### config.mk
export PLATFORM = ihp-sg13g2
export DESIGN_NAME = output_sram_arbiter
export DESIGN_NICKNAME = d
export VERILOG_FILES = /design/src/rtl/output_sram_arbiter.sv
export SDC_FILE = /design/constraint.sdc
export NUM_CORES = 1
export LEC_CHECK = 0
export ABC_AREA = 1
export BUFFER_PORTS_ARGS = -buffer_cell sg13g2_buf_2
export CORE_AREA = 18 18 177 101
export CTS_CLUSTER_DIAMETER = 200
export CTS_CLUSTER_SIZE = 5
export DETAILED_ROUTE_END_ITERATION = 8
export DIE_AREA = 0 0 195 119
export PLACE_DENSITY = 0.91
export RECOVER_POWER = 100
export SLEW_MARGIN = 20
export SYNTH_ARGS = -nofsm -noshare
export SYNTH_HDL_FRONTEND = slang
export SYNTH_SLANG_ARGS = --single-unit
### constraint.sdc
create_clock -name clk -period 1.49 [get_ports clk]
set_input_delay 0.149 -clock clk [delete_from_list [all_inputs] [get_ports clk]]
set_output_delay 0.149 -clock clk [all_outputs]
set_load 0.05 [all_outputs]
### src/rtl/output_sram_arbiter.sv
// Round-robin arbiter in front of the output SRAM write port: grants one bank,
// takes its feature-vector burst and writes each beat at node_id*WORDS_PER_NODE + k.
module output_sram_arbiter #(
  parameter int NUM_BANKS      = 4,
  parameter int DATA_W         = 16,
  parameter int NODE_ID_W      = 10,
  parameter int WORDS_PER_NODE = 4,
  parameter int ADDR_W         = 12
) (
  input  logic                          clk,
  input  logic                          reset,
  input  logic [NUM_BANKS-1:0]          bank_req,
  input  logic [NUM_BANKS-1:0]          bank_grant_valid,
  input  logic [NUM_BANKS-1:0]          bank_sos,
  input  logic [NUM_BANKS-1:0]          bank_eos,
  input  logic [NUM_BANKS*DATA_W-1:0]   bank_data,
  input  logic [NUM_BANKS*NODE_ID_W-1:0] bank_node_id,
  output logic [NUM_BANKS-1:0]          req_grant,
  output logic                          sram_wen,
  output logic [ADDR_W-1:0]             sram_addr,
  output logic [DATA_W-1:0]             sram_wdata,
  output logic                          busy,
  output logic                          overflow_err
);

  localparam int BANK_W = (NUM_BANKS > 1) ? $clog2(NUM_BANKS) : 1;
  localparam int WPN_W  = $clog2(WORDS_PER_NODE);
  localparam logic [WPN_W:0] WPN_CNT = (WPN_W+1)'(WORDS_PER_NODE);

  typedef enum logic [1:0] {
    IDLE   = 2'd0,
    GRANT  = 2'd1,
    STREAM = 2'd2
  } state_t;

  state_t               state, state_next;
  logic [BANK_W-1:0]    rr_ptr, winner, pick;
  logic                 pick_found;
  logic [WPN_W:0]       beat_idx, beat_k;
  logic [NODE_ID_W-1:0] node_lat, beat_node;
  logic [ADDR_W-1:0]    beat_addr;
  logic [NUM_BANKS-1:0] grant_next;
  logic                 accept, leave;
  logic                 sel_req, sel_valid, sel_sos, sel_eos;
  logic [DATA_W-1:0]    sel_data;
  logic [NODE_ID_W-1:0] sel_node;

  // First requester at or after rr_ptr, wrapping around the bank list.
  always_comb begin
    int idx;
    pick_found = 1'b0;
    pick       = '0;
    for (int i = 0; i < NUM_BANKS; i++) begin
      idx = int'(rr_ptr) + i;
      if (idx >= NUM_BANKS) idx = idx - NUM_BANKS;
      if (!pick_found && bank_req[BANK_W'(idx)]) begin
        pick_found = 1'b1;
        pick       = BANK_W'(idx);
      end
    end
  end

  always_comb begin
    sel_req   = 1'b0;
    sel_valid = 1'b0;
    sel_sos   = 1'b0;
    sel_eos   = 1'b0;
    sel_data  = '0;
    sel_node  = '0;
    for (int i = 0; i < NUM_BANKS; i++) begin
      if (winner == BANK_W'(i)) begin
        sel_req   = bank_req[i];
        sel_valid = bank_grant_valid[i];
        sel_sos   = bank_sos[i];
        sel_eos   = bank_eos[i];
        sel_data  = bank_data[i*DATA_W +: DATA_W];
        sel_node  = bank_node_id[i*NODE_ID_W +: NODE_ID_W];
      end
    end
  end

  // Next-state logic. A beat is accepted when the winner presents valid; in
  // GRANT it must also carry sos, later sos flags are ignored.
  always_comb begin
    state_next = state;
    accept     = 1'b0;
    leave      = 1'b0;
    grant_next = '0;
    case (state)
      IDLE: begin
        if (pick_found) begin
          state_next = GRANT;
          grant_next = NUM_BANKS'(1) << pick;
        end
      end
      GRANT: begin
        grant_next = req_grant;
        if (sel_valid && sel_sos) begin
          accept     = 1'b1;
          grant_next = '0;
          if (sel_eos) begin
            state_next = IDLE;
            leave      = 1'b1;
          end else begin
            state_next = STREAM;
          end
        end else if (!sel_req && !sel_valid) begin
          state_next = IDLE;
          leave      = 1'b1;
          grant_next = '0;
        end
      end
      STREAM: begin
        if (sel_valid) begin
          accept = 1'b1;
          if (sel_eos) begin
            state_next = IDLE;
            leave      = 1'b1;
          end
        end else begin
          state_next = IDLE;
          leave      = 1'b1;
        end
      end
      default: state_next = IDLE;
    endcase
  end

  assign beat_k    = (state == GRANT) ? '0 : beat_idx;
  assign beat_node = (state == GRANT) ? sel_node : node_lat;
  assign beat_addr = (ADDR_W'(beat_node) << WPN_W) | ADDR_W'(beat_k[WPN_W-1:0]);
  assign busy      = (state != IDLE);

  always_ff @(posedge clk) begin
    if (reset) state <= IDLE;
    else       state <= state_next;
  end

  always_ff @(posedge clk) begin
    if (reset) begin
      req_grant    <= '0;
      sram_wen     <= 1'b0;
      sram_addr    <= '0;
      sram_wdata   <= '0;
      overflow_err <= 1'b0;
      rr_ptr       <= '0;
      beat_idx     <= '0;
      winner       <= '0;
      node_lat     <= '0;
    end else begin
      sram_wen  <= 1'b0;
      req_grant <= grant_next;
      if (state == IDLE && pick_found) winner <= pick;
      if (leave) rr_ptr <= (winner == BANK_W'(NUM_BANKS-1)) ? '0 : winner + 1'b1;
      if (accept) begin
        if (state == GRANT) node_lat <= sel_node;
        if (beat_k < WPN_CNT) begin
          sram_wen   <= 1'b1;
          sram_addr  <= beat_addr;
          sram_wdata <= sel_data;
        end else begin
          overflow_err <= 1'b1;
        end
        // Saturating counter: past the node's window every beat keeps overflowing.
        beat_idx <= (beat_k == WPN_CNT) ? beat_k : beat_k + 1'b1;
      end
      if (state_next == IDLE) beat_idx <= '0;
    end
  end

endmodule

# Word-level counts from Yosys, hierarchy flattened
# Cells that the tools add are included.
# word_totals
register_bits,53
inputBits,122
word_cells,130
# classes
n_shift,1
bitwise,3
add_sub_neg,9
eq_ne,7
muxes,72
magnitude_cmp,9
reduce_logical,19
# op_table
operator,n
$mux 16,4
$mux 10,5
$mux 1,35
$mux 2,15
$lt 2x4->1 const B,4
$mux 4,3
$or 12x2->12,1
$ge 3x3->1 const B,3
$bmux 1 s2,4
$pmux 4 s2,1
$sub 2x1->2 const B,4
$add 2x2->3 const B,2
$eq 2x2->1 const B,3
$logic_and 1x1->1,6
$logic_not 2->1,3
$mux 3,2
$pmux 2 s3,1
$logic_not 1->1,5
$eq 2x1->1 const B,2
$pmux 1 s2,2
$reduce_and 2->1,2
$reduce_or 2->1,2
$shl 1x2->4 const A,1
$add 2x1->3 const B,1
8 further kinds,9

# Logic depth before layout (Yosys ltp)
# Gate-level depths: netlist (run 1).
# logic_depth
word_depth,19
depth_mapped,14
depth_no_buf,12

# Worst setup path before layout (run 1)
# No wires, ideal clock.
# synth_timing
kind,flip-flop to flip-flop
from,reg winner[1]
to,reg sram_addr[1]
arrival_ns,1.032
setup_time_ns,0.130
synth_period_minus_slack_ns,1.162
required_time_ns,1.360
stages_incl_launch_ff,15
slack_ns,0.328
path_buffers,3
path_cell_list,dfrbpq_1 -> buf_8 -> inv_2 -> nand2_1 -> nor2b_1 -> nor2_2 -> nand2_2 -> nand3b_1 -> nand2_2 -> nand2_2 -> buf_8 -> inv_4 -> buf_8 -> nor2_1 -> nor3_1
# synth_between
elab_chain_cells,9
word_cells_on_any_way,17
classes_between,3 x eq/ne; 11 x mux; 3 x reduce/logical
# synth_rtl
item,line_no,rtl
from (decl),37,"logic [BANK_W-1:0] rr_ptr, winner, pick;"
from (signal assigned),153,if (state == IDLE && pick_found) winner <= pick;
$logic_not 2->1,71,if (winner == BANK_W'(i)) begin
$mux 1 (4 in a row),71,
$logic_and 1x1->1,98,if (sel_valid && sel_sos) begin
$mux 1,98,
$pmux 1 s2 (*),89,case (state)
$reduce_and 2->1 (no source line) (*),--,
to (signal assigned),159,sram_addr <= beat_addr;
to (decl),20,"output logic [ADDR_W-1:0] sram_addr,"
# Mark *: on every way between the ends. The rest lies on a longest branch, timed or not.
# A chain may end at the register's enable or synchronous reset.

# Worst setup path in the final report (run 1)
# layout_timing
from,reg rr_ptr[0]
to,reg winner[0]
# layout_between
elab_chain_cells,16
word_cells_on_any_way,42
classes_between,7 x add/sub; 4 x order compare; 24 x mux; 7 x reduce/logical
# layout_rtl
item,line_no,rtl
from (decl),37,
from (signal assigned),154,if (leave) rr_ptr <= (winner == BANK_W'(NUM_BANKS-1)) ? '0 : winner + 1'b1;
branches (longest 16 deep; another with $add 2x1->3),--,
# Parallel ways; which one is timed is not known. The select of a mux whose other input is x is not followed.

==> impl_metrics.py, run 1 <==
metrics = {
    "timing": {
        "finalCritPeriodShare_pct": 94.9,
        "clock.fmax_mhz": 707,
        "final-max-slew-violation-count": 0,
        "finClkSkew_ns": 0.00524,
        "rsz0062_at_grt": "true",
        "drv_fanout": 0,
        "final_hold_viol_count": 0,
        "worst_slew_pin_slew_ns": 0.254,
        "finalSetupViolations": 0,
        "maxSlewHeadroom_pct": 89.9,
        "period_needed_ns": 1.41,
    },
    "setup_path": {
        "timing.rr.start": "rr_ptr[0]",
        "reg2regPathDepth": 7,
        "max_stage_delay_ns": 0.28,
        "cp.arrival_ns": 1.43,
        "r2r_setup_slack_ns": 0.08,
        "worst_path_most_repeated_cell": "a21oi_1",
        "startpoint_type": "register",
        "slowest_stage": "dfrbpq_1",
        "worst_setup_path_end_kind": "register",
        "timing.critical_path.fanout_max": 8,
        "cp.required_ns": 1.51,
        "rr_endpoint": "winner[0]",
        "crit_chain": "buf_1 > o21ai_1 > nor2_1 > a21oi_1 > inv_1 > nand2_1 > a21oi_1",
        "crit_type": "register to register",
    },
    "detailed_routing": {
        "firstDrtPassIters": 4,
        "wl_metal2_um": 9140,
        "wl_per_cell_um": 25.7,
        "wl_metal4_um": 836,
        "drc_errors": 0,
        "routed_wirelength_um": 18200,
        "drt_iter0_drc": 207,
        "avgViaCountPerCell": 5.54,
        "wl_metal3_um": 8250,
        "vias": 3936,
        "final_antenna_net_count": 0,
    },
    "cts": {
        "cts_root_buffer": "buf_8",
        "clockBufferDepth": 2,
        "cts_tree": "built",
        "insertion_delay_ns": 0.18,
        "cts_buffers": 9,
        "htreeDepth": 3,
        "cts.sinks": 53,
        "clk_pin_slew_ns": 0.03,
    },
    "min_path": {
        "min_from": "reset",
        "hold_end": "sram_addr[3]",
        "worstHoldPathCells": 2,
        "hold_class": "input port to register",
    },
    "synth": {
        "synth-seq-area-share_pct": 41.2,
        "avgSynthCellArea_um2": 13.3,
        "syn_area_um2": 6310,
        "yosysUniqueCellTypes": 30,
        "yosys_warnings": 1,
        "synth-main-ff-cell": "dfrbpq_1",
        "synth_seq_cells": 53,
        "postSynthCellCount": 475,
    },
    "floorplanning": {
        "core_um2": 12600,
        "die_y_um": 119,
        "ios": 157,
        "nWellTaps": 0,
        "start_util_pct": 50.1,
        "die-area_um2": 23200,
        "rows": 21,
        "fp.dieW_um": 195,
    },
    "global_route": {
        "grt_pass1_vias": 4048,
        "grt_max_degree": 9,
        "grt_usage_pct": 10.2,
        "grt_pass1_wl_um": 27200,
        "antenna_found_initial": 0,
        "grt_overflow": 0,
    },
    "job": {
        "cap_viol_max_count": 0,
    },
    "status": {
        "status": "completed",
    },
    "placement": {
        "gp_congestion": 0.600,
        "post-dp-hpwl_um": 15700,
        "place_area_um2": 8120,
        "io_buffers": 156,
    },
    "finish": {
        "final_cell_area_um2": 8330,
        "final_util_pct": 66.2,
        "num_antenna_cells": 0,
        "fin_nets": 831,
        "area_growth_pct": 32.1,
        "layout-drive-gt1-share_pct": 24.1,
    },
    "pwr": {
        "ir_drop_v": 0.0229,
        "leakagePower_uw": 0.317,
        "powerDensity_nw_per_um2": 714,
    },
}
layout make-up:
| cell class | instances | area, µm² |
|---|---|---|
| inverter | 32 | 189 |
| fill | 634 | 4250 |
| multi-input combinational | 362 | 3200 |
| clock inverter | 3 | 16.3 |
| clock buffer | 9 | 212 |
| timing repair buffer | 198 | 1730 |
| sequential | 53 | 2600 |
| tie | 53 | 385 |
flip-flops by register name (all words and copies together) (netlist names):
signal	cells
req_grant	4
state	2
sram_addr	12
winner	2
sram_wdata	16
beat_idx	3
overflow_err	1
rr_ptr	2
sram_wen	1
node_lat	10
timing repair:
| action | in CTS | in global routing |
|---|---|---|
| hold buffers | 0 | 0 |
| setup buffers | 0 | 3 |
| endpoints found under the setup margin | 3 | 35 |
| gates resized for setup | 2 | 8 |
| gates cloned | 0 | 0 |
| pin swaps | 0 | 1 |
power by group:
group	total, µW	internal [µW]	switching, µW
Sequential	2580	2410	166
Clock	794	451	343
Combinational	2570	945	1630
synth_stat cells, drive strengths merged (3+ instances only):
library cell  instances  area share [%]
nand2                99              12
nor2                 69             8.3
dfrbpq               53              41
a22oi                40             6.9
nor2b                36             5.2
inv                  32             3.0
buf                  27             5.1
a21oi                24             3.5
nor3                 24             3.9
nand3                18             2.6
and2                 17             2.4
o21ai                17             2.4
nand4                 7             1.2
mux2                  3            0.86
nand2b                3            0.43
cell families after synthesis:
logic type | count (synthesis) | synth area share, %
compound gates | 83 | 13.3
simple gates | 274 | 36.0
mux | 3 | 0.864
other cells | 1 | 0.115
flops | 53 | 41.2
buf+inv | 59 | 8.06
xor+xnor | 2 | 0.461
worst max-delay path, delay by kind of cell (launching register included):
kind                   cells  cell delay (ns)
AO/OA/AOI/OAI              3             0.49
flip-flops                 1             0.28
AND/OR/NAND/NOR            2             0.25
buffers and inverters      2             0.24
metal layers:
layer	track usage, %	up-vias	share of wire (%)
Metal4	0.316	0	4.6
Metal3	17.0	169	45
Metal2	24.5	1746	50
Metal5	0	-	0
Metal1	-	2021	-
how the worst max path moves through the flow:
stage	from	endpoint	slack, ns
after detailed placement	winner[0]	sram_addr[7]	-0.02
after CTS	winner[1]	sram_wdata[5]	0.03
after global routing	winner[0]	sram_addr[6]	-0.01
after floorplan	winner[1]	sram_addr[1]	0.33
after global placement	winner[0]	sram_addr[7]	0.09
final	rr_ptr[0]	winner[0]	0.08
stage by stage:
stage | total power (µW) | setup TNS, ns | setup slack, ns | hold slack (ns) | std cells
detailed placement | 5130 | -0.0234 | -0.0234 | 0.288 | 695
global placement | 5020 | 0 | 0.0913 | 0.285 | 695
CTS | 5930 | 0 | 0.0281 | 0.191 | 707
finish | 5940 | 0 | 0.0766 | 0.206 | 710
floorplan | 4420 | 0 | 0.328 | 0.278 | 527
global route | 6260 | -0.0107 | -0.0106 | 0.200 | 710
cell usage in the layout (no fill, tap or decap), types with 20 or more instances in the layout:
master    count
a21oi_1      23
nor2b_1      35
buf_1        60
dfrbpq_1     51
nand2_1      94
tiehi        53
nor2_1       62
nor3_1       20
inv_1        31
buf_2       134
a22oi_1      40
No activity file was read; power rests on OpenSTA's default activity.
==> inputs of run 2 (changes only) <==
--- a/config.mk
+++ b/config.mk
@@ -5,14 +5,14 @@
 export SDC_FILE = /design/constraint.sdc
 export NUM_CORES = 1
 export LEC_CHECK = 0
-export ABC_AREA = 1
 export BUFFER_PORTS_ARGS = -buffer_cell sg13g2_buf_2
-export CORE_AREA = 18 18 177 101
+export CORE_AREA = 18 18 174 100
 export CTS_CLUSTER_DIAMETER = 200
 export CTS_CLUSTER_SIZE = 5
 export DETAILED_ROUTE_END_ITERATION = 8
-export DIE_AREA = 0 0 195 119
-export PLACE_DENSITY = 0.91
+export DIE_AREA = 0 0 192 118
+export MAX_ROUTING_LAYER = Metal4
+export PLACE_DENSITY = 0.9
 export RECOVER_POWER = 100
 export SLEW_MARGIN = 20
 export SYNTH_ARGS = -nofsm -noshare
==> run 2 against run 1 <==
Final area is 5.1% lower. Synthesized cell count is 32% lower. Non-clock buffer count is 5 lower. Worst hold slack worse by 0.050 ns. Global-route usage is 2.8 points higher. Largest power group unchanged. Highest routed layer unchanged.
==> impl_metrics.py, run 2 <==
metrics = {
    "finish": {
        "layout_common_cells": "127 x buf_2, 65 x buf_1, 53 x nor2_1, 53 x tiehi, 51 x dfrbpq_1",
        "final_util_pct": 64.0,
        "fin_nets": 674,
        "final_common_cell": "buf_2",
        "area_growth_pct": 32.8,
        "layout-drive-gt1-share_pct": 26.0,
        "top_register": "sram_wdata",
        "largest_reg_flops": 16,
        "num_antenna_cells": 0,
        "fill_cells": 640,
        "reg_top3": "sram_wdata: 16 flops, sram_addr: 12 flops, node_lat: 10 flops",
    },
    "placement": {
        "io_buffers": 156,
        "gp_congestion": 0.713,
        "post-dp-hpwl_um": 13600,
    },
    "timing": {
        "finalSetupViolations": 0,
        "tns_ns": 0,
        "holdWs_ns": 0.156,
        "finalCritPeriodShare_pct": 94.6,
        "drv_fanout": 0,
        "final_hold_viol_count": 0,
        "final-max-slew-violation-count": 0,
        "worst_slew_pin_slew_ns": 0.340,
        "maxSlewHeadroom_pct": 86.4,
        "period_needed_ns": 1.41,
        "finClkSkew_ns": 0.00231,
        "clock.fmax_mhz": 709,
    },
    "pwr": {
        "combPwrFrac_pct": 23.0,
        "power_uw": 3800,
        "clockPowerShare_pct": 21.2,
        "netSwitchingPower_uw": 861,
        "power.internal_uw": 2940,
        "powerDensity_nw_per_um2": 481,
        "power_frac_seq_pct": 55.7,
        "leakagePower_uw": 0.321,
        "swShare_pct": 22.7,
        "ir_drop_v": 0.00897,
    },
    "detailed_routing": {
        "route.top_layer_used": "Metal4",
        "drt_iter0_drc": 189,
        "drc_errors": 0,
        "routed_wirelength_um": 16000,
        "wl_metal2_um": 7540,
        "wl_metal4_um": 255,
        "firstDrtPassIters": 4,
        "avgViaCountPerCell": 5.52,
        "final_antenna_net_count": 0,
        "wl_metal3_um": 8210,
        "wl_per_cell_um": 28.9,
        "vias": 3055,
    },
    "cts": {
        "htreeDepth": 3,
        "cts_root_buffer": "buf_8",
        "hold_buffers": 0,
        "cts.sinks": 53,
        "cts_tree": "built",
        "cts_buffers": 9,
        "clockBufferDepth": 2,
        "insertion_delay_ns": 0.18,
        "clk_pin_slew_ns": 0.03,
    },
    "synth": {
        "avgSynthCellArea_um2": 18.5,
        "synth-seq-area-share_pct": 43.6,
        "synth.area.top_cells": "dfrbpq_1 44%, mux4_1 19%, nor2_1 6.5%",
        "netlist.top_cell.by_area": "dfrbpq_1",
        "syn_area_um2": 5950,
        "synth_top_cell_area_share_pct": 43.6,
        "yosysUniqueCellTypes": 28,
        "yosys_warnings": 1,
        "ys_top_cells_by_count": "53 x dfrbpq_1, 53 x nor2_1, 43 x nand2_1, 31 x a21oi_1, 30 x mux4_1",
        "postSynthCellCount": 321,
        "synth_seq_cells": 53,
        "synth-main-ff-cell": "dfrbpq_1",
    },
    "floorplanning": {
        "core_um2": 12300,
        "start_util_pct": 48.2,
        "nWellTaps": 0,
        "ios": 157,
        "die_y_um": 118,
        "rows": 21,
        "die-area_um2": 22700,
        "fp.dieW_um": 192,
    },
    "global_route": {
        "grt_usage_pct": 13.0,
        "grt_max_degree": 9,
        "grt_pass1_vias": 3352,
        "grt_overflow": 0,
        "grt_pass1_wl_um": 23800,
        "antenna_found_initial": 0,
    },
    "setup_path": {
        "reg2regPathDepth": 5,
        "cp.required_ns": 1.55,
        "timing.critical_path.fanout_max": 6,
        "crit_type": "register to register",
        "cp.arrival_ns": 1.47,
        "startpoint_type": "register",
        "worst_setup_path_end_kind": "register",
    },
    "status": {
        "status": "completed",
    },
    "min_path": {
        "hold_class": "input port to register",
        "worstHoldPathCells": 2,
    },
    "job": {
        "cap_viol_max_count": 0,
    },
}
-- run 2: cell count changes in the layout (fill, tap and decap cells not counted), sizes merged, moves of 5 or more --
cell	before	now
a21oi	24	32
a22oi	40	4
and2	17	0
buf	207	202
inv	35	13
mux2	3	11
mux4	0	30
nand2	99	43
nand2b	3	9
nand3	18	4
nand4	7	0
nor2	69	53
nor2b	36	6
o21ai	17	4
-- run 2: cells by family after synthesis --
logic type | Yosys count | share of synthesized area (%)
flops | 53 | 43.6
xor+xnor | 1 | 0.244
other cells | 1 | 0.122
simple gates | 145 | 19.6
buf+inv | 35 | 6.31
compound gates | 45 | 7.50
mux | 41 | 22.6
-- run 2: layout make-up --
type | count | area, µm² | area share [%]
timing repair buffer | 193 | 1650 | 20.9
sequential | 53 | 2600 | 32.9
clock inverter | 3 | 16.3 | 0.207
inverter | 10 | 54.4 | 0.689
clock buffer | 9 | 212 | 2.69
multi-input combinational | 232 | 2980 | 37.8
tie | 53 | 385 | 4.87
-- run 2: critical path, stage by stage (launching register included) --
cell,delay (ns)
dfrbpq_2,0.26
mux4_1,0.34
and3_1,0.11
a221oi_1,0.29
mux2_1,0.24
nor2_1,0.05
-- run 2: worst paths after layout --
kind | slack, ns | start | end
worst max-delay path | 0.08 | winner[0] | rr_ptr[0]
worst min-delay path | 0.16 | reset | req_grant[1]
worst max register to register | 0.08 | winner[0] | rr_ptr[0]
worst min register to register | 0.29 | overflow_err | overflow_err
-- run 2: power by group through the flow --
stage               Combinational (µW)  Sequential (µW)  Clock [µW]
floorplan                          534             2220           0
global placement                   842             2130           0
detailed placement                 873             2140           0
CTS                                877             2120         825
global route                       941             2120         879
finish                             875             2120         807
-- run 2: per-layer routing --
layer	GRT usage [%]	up-vias
Metal5	-	-
Metal4	0	0
Metal3	17.1	55
Metal2	20.8	1377
Metal1	-	1623
-- run 2: what timing repair did --
| action | CTS | global route |
|---|---|---|
| cloned | 0 | 0 |
| gates resized for setup | 3 | 6 |
| endpoints found under the hold margin | 0 | 0 |
| setup buffers | 0 | 0 |
| pin swaps | 0 | 0 |
| setup endpoints to repair | 11 | 10 |
-- run 2: stage by stage --
step	instance area [µm²]	instances	setup slack [ns]
after floorplan	6330	373	0.289
after global placement	7710	541	-0.000494
after detailed placement	7710	541	-0.0905
after CTS	7940	553	0.0573
after global routing	7900	553	-0.00772
final	7900	553	0.0798
==> inputs of run 3 (changes only) <==
--- a/config.mk
+++ b/config.mk
@@ -6,15 +6,17 @@
 export NUM_CORES = 1
 export LEC_CHECK = 0
 export BUFFER_PORTS_ARGS = -buffer_cell sg13g2_buf_2
-export CORE_AREA = 18 18 174 100
+export CELL_PAD_IN_SITES_DETAIL_PLACEMENT = 2
+export CELL_PAD_IN_SITES_GLOBAL_PLACEMENT = 2
+export CORE_AREA = 18 18 215 120
 export CTS_CLUSTER_DIAMETER = 200
 export CTS_CLUSTER_SIZE = 5
 export DETAILED_ROUTE_END_ITERATION = 8
-export DIE_AREA = 0 0 192 118
+export DIE_AREA = 0 0 233 138
 export MAX_ROUTING_LAYER = Metal4
 export PLACE_DENSITY = 0.9
 export RECOVER_POWER = 100
-export SLEW_MARGIN = 20
+export SLEW_MARGIN = 40
 export SYNTH_ARGS = -nofsm -noshare
 export SYNTH_HDL_FRONTEND = slang
 export SYNTH_SLANG_ARGS = --single-unit
==> run 3 against run 2 <==
Fmax grew 1.2%. Clock power rose by 1%. Sequential cell count stayed put. Clock-buffer cell count unchanged. Final cell count down 0.18%. Critical endpoint is now req_grant[1]. Sequential power barely moved. Non-clock buffer count fell by 1. Final area is 0.44% higher. First-iteration DRC count fell by 16%. Critical path type unchanged.
==> impl_metrics.py, run 3 (synthesis gave the netlist of run 2 again) <==
metrics = {
    "status": {
        "status": "completed",
    },
    "setup_path": {
        "crit_chain": "mux4_1 > buf_2 > nand2b_1 > a21oi_1 > buf_1 > nand2_1 > a21oi_1",
        "startpoint_type": "register",
        "worst_path_most_repeated_cell": "a21oi_1",
        "timing.critical_path.fanout_max": 7,
        "rr_endpoint": "req_grant[1]",
        "max_stage_delay_ns": 0.33,
        "cp.arrival_ns": 1.44,
        "crit_type": "register to register",
        "reg2regPathDepth": 7,
        "timing.rr.start": "winner[1]",
        "cp.required_ns": 1.54,
        "slowest_stage": "mux4_1",
        "r2r_setup_slack_ns": 0.1,
        "worst_setup_path_end_kind": "register",
    },
    "finish": {
        "largest_reg_flops": 16,
        "fill_cells": 1303,
        "layout-drive-gt1-share_pct": 26.4,
        "num_antenna_cells": 0,
        "reg_top3": "sram_wdata: 16 flops, sram_addr: 12 flops, node_lat: 10 flops",
        "stdcell_count": 552,
        "area_growth_pct": 33.4,
        "final_common_cell": "buf_2",
        "fin_nets": 673,
        "layout_common_cells": "127 x buf_2, 59 x buf_1, 53 x nor2_1, 53 x tiehi, 52 x dfrbpq_1",
        "top_register": "sram_wdata",
    },
    "timing": {
        "clock.fmax_mhz": 718,
        "final_hold_viol_count": 0,
        "finalSetupViolations": 0,
        "drv_fanout": 0,
        "worst_slew_pin_slew_ns": 0.338,
        "rsz0062_at_grt": "false",
        "setup_slack_ns": 0.0966,
        "period_needed_ns": 1.39,
        "holdWs_ns": 0.154,
        "finClkSkew_ns": 0.00255,
        "final-max-slew-violation-count": 0,
        "maxSlewHeadroom_pct": 86.5,
        "tns_ns": 0,
        "finalCritPeriodShare_pct": 93.5,
    },
    "floorplanning": {
        "fp.dieW_um": 233,
        "start_util_pct": 30.8,
        "core_um2": 19300,
        "die_y_um": 138,
        "ios": 157,
        "nWellTaps": 0,
        "rows": 26,
        "die-area_um2": 32200,
    },
    "global_route": {
        "grt_max_degree": 9,
        "grt_pass1_wl_um": 28100,
        "grt_pass1_vias": 3580,
        "antenna_found_initial": 0,
        "grt_overflow": 0,
        "grt_usage_pct": 10.8,
    },
    "min_path": {
        "hold_end": "req_grant[2]",
        "min_from": "reset",
        "hold_class": "input port to register",
        "worstHoldPathCells": 2,
    },
    "detailed_routing": {
        "vias": 3076,
        "routed_wirelength_um": 18700,
        "firstDrtPassIters": 4,
        "drc_errors": 0,
        "wl_per_cell_um": 33.9,
        "final_antenna_net_count": 0,
        "drt_iter0_drc": 158,
        "avgViaCountPerCell": 5.57,
    },
    "cts": {
        "cts.sinks": 53,
        "clockBufferDepth": 2,
        "htreeDepth": 3,
        "clk_pin_slew_ns": 0.03,
        "cts_tree": "built",
        "cts_buffers": 9,
        "hold_buffers": 0,
        "insertion_delay_ns": 0.18,
        "cts_root_buffer": "buf_8",
    },
    "placement": {
        "io_buffers": 156,
        "dp.cells": 539,
        "post-dp-hpwl_um": 16000,
        "pre_cts_ws_ns": 0.0304,
        "gp_congestion": 0.782,
    },
    "pwr": {
        "power_uw": 3840,
        "ir_drop_v": 0.00681,
        "powerDensity_nw_per_um2": 484,
        "leakagePower_uw": 0.733,
    },
    "job": {
        "cap_viol_max_count": 0,
    },
}
run 3: cell count changes in the layout (fill, tap and decap cells not counted), sizes merged:
| cell | delta |
|---|---|
| buf | -1 |
run 3: how the worst max path moves through the flow:
stage | cells past startpoint | endpoint | start
floorplan | 7 | rr_ptr[0] | winner[1]
global placement | 5 | sram_wdata[14] | winner[1]
detailed placement | 5 | sram_wdata[11] | winner[1]
CTS | 5 | rr_ptr[0] | winner[1]
global route | 5 | rr_ptr[0] | winner[1]
finish | 7 | req_grant[1] | winner[1]
run 3: final cells by class:
cell class / instances / area (µm²) / share of cell area, %
inverter: 10 / 54.4 / 0.686
multi-input combinational: 232 / 2970 / 37.5
sequential: 53 / 2600 / 32.7
clock inverter: 3 / 16.3 / 0.206
tie: 53 / 385 / 4.85
clock buffer: 9 / 212 / 2.68
timing repair buffer: 192 / 1690 / 21.4
run 3: worst max-delay path, delay by kind of cell, from the launching register on:
family	cells	cell delay (ns)
buffers and inverters	2	0.31
AND/OR/NAND/NOR	2	0.18
AO/OA/AOI/OAI	2	0.19
flip-flops	1	0.24
multiplexers	1	0.33
run 3: through the flow:
| stage | util, % | area (µm²) |
|---|---|---|
| 2_1_floorplan | - | 6330 |
| 3_3_place_gp | 40.1 | 7740 |
| 3_5_place_dp | 40.1 | 7740 |
| 4_1_cts | 41.3 | 7970 |
| 5_1_grt | 41.1 | 7930 |
| 6_report | 41.1 | 7930 |
run 3: layer usage:
metal   up-vias  wire (µm)  part of all wire (%)  GRT usage [%]
Metal3       19       8570                    46           12.5
Metal4        0         63                  0.34              0
Metal5        -          0                     0              -
Metal2     1437      10100                    54           19.4
Metal1     1620          -                     -              -
run 3: report_power, final:
part           switching (µW)  internal [µW]  total (µW)
sequential               49.8           2070        2120
combinational             477            429         905
clock                     366            451         817
run 3: timing repair:
| item | 4_1_cts | 5_1_grt |
|---|---|---|
| endpoints found under the setup margin | 0 | 31 |
| setup buffers | 0 | 1 |
| gates resized for setup | 0 | 6 |
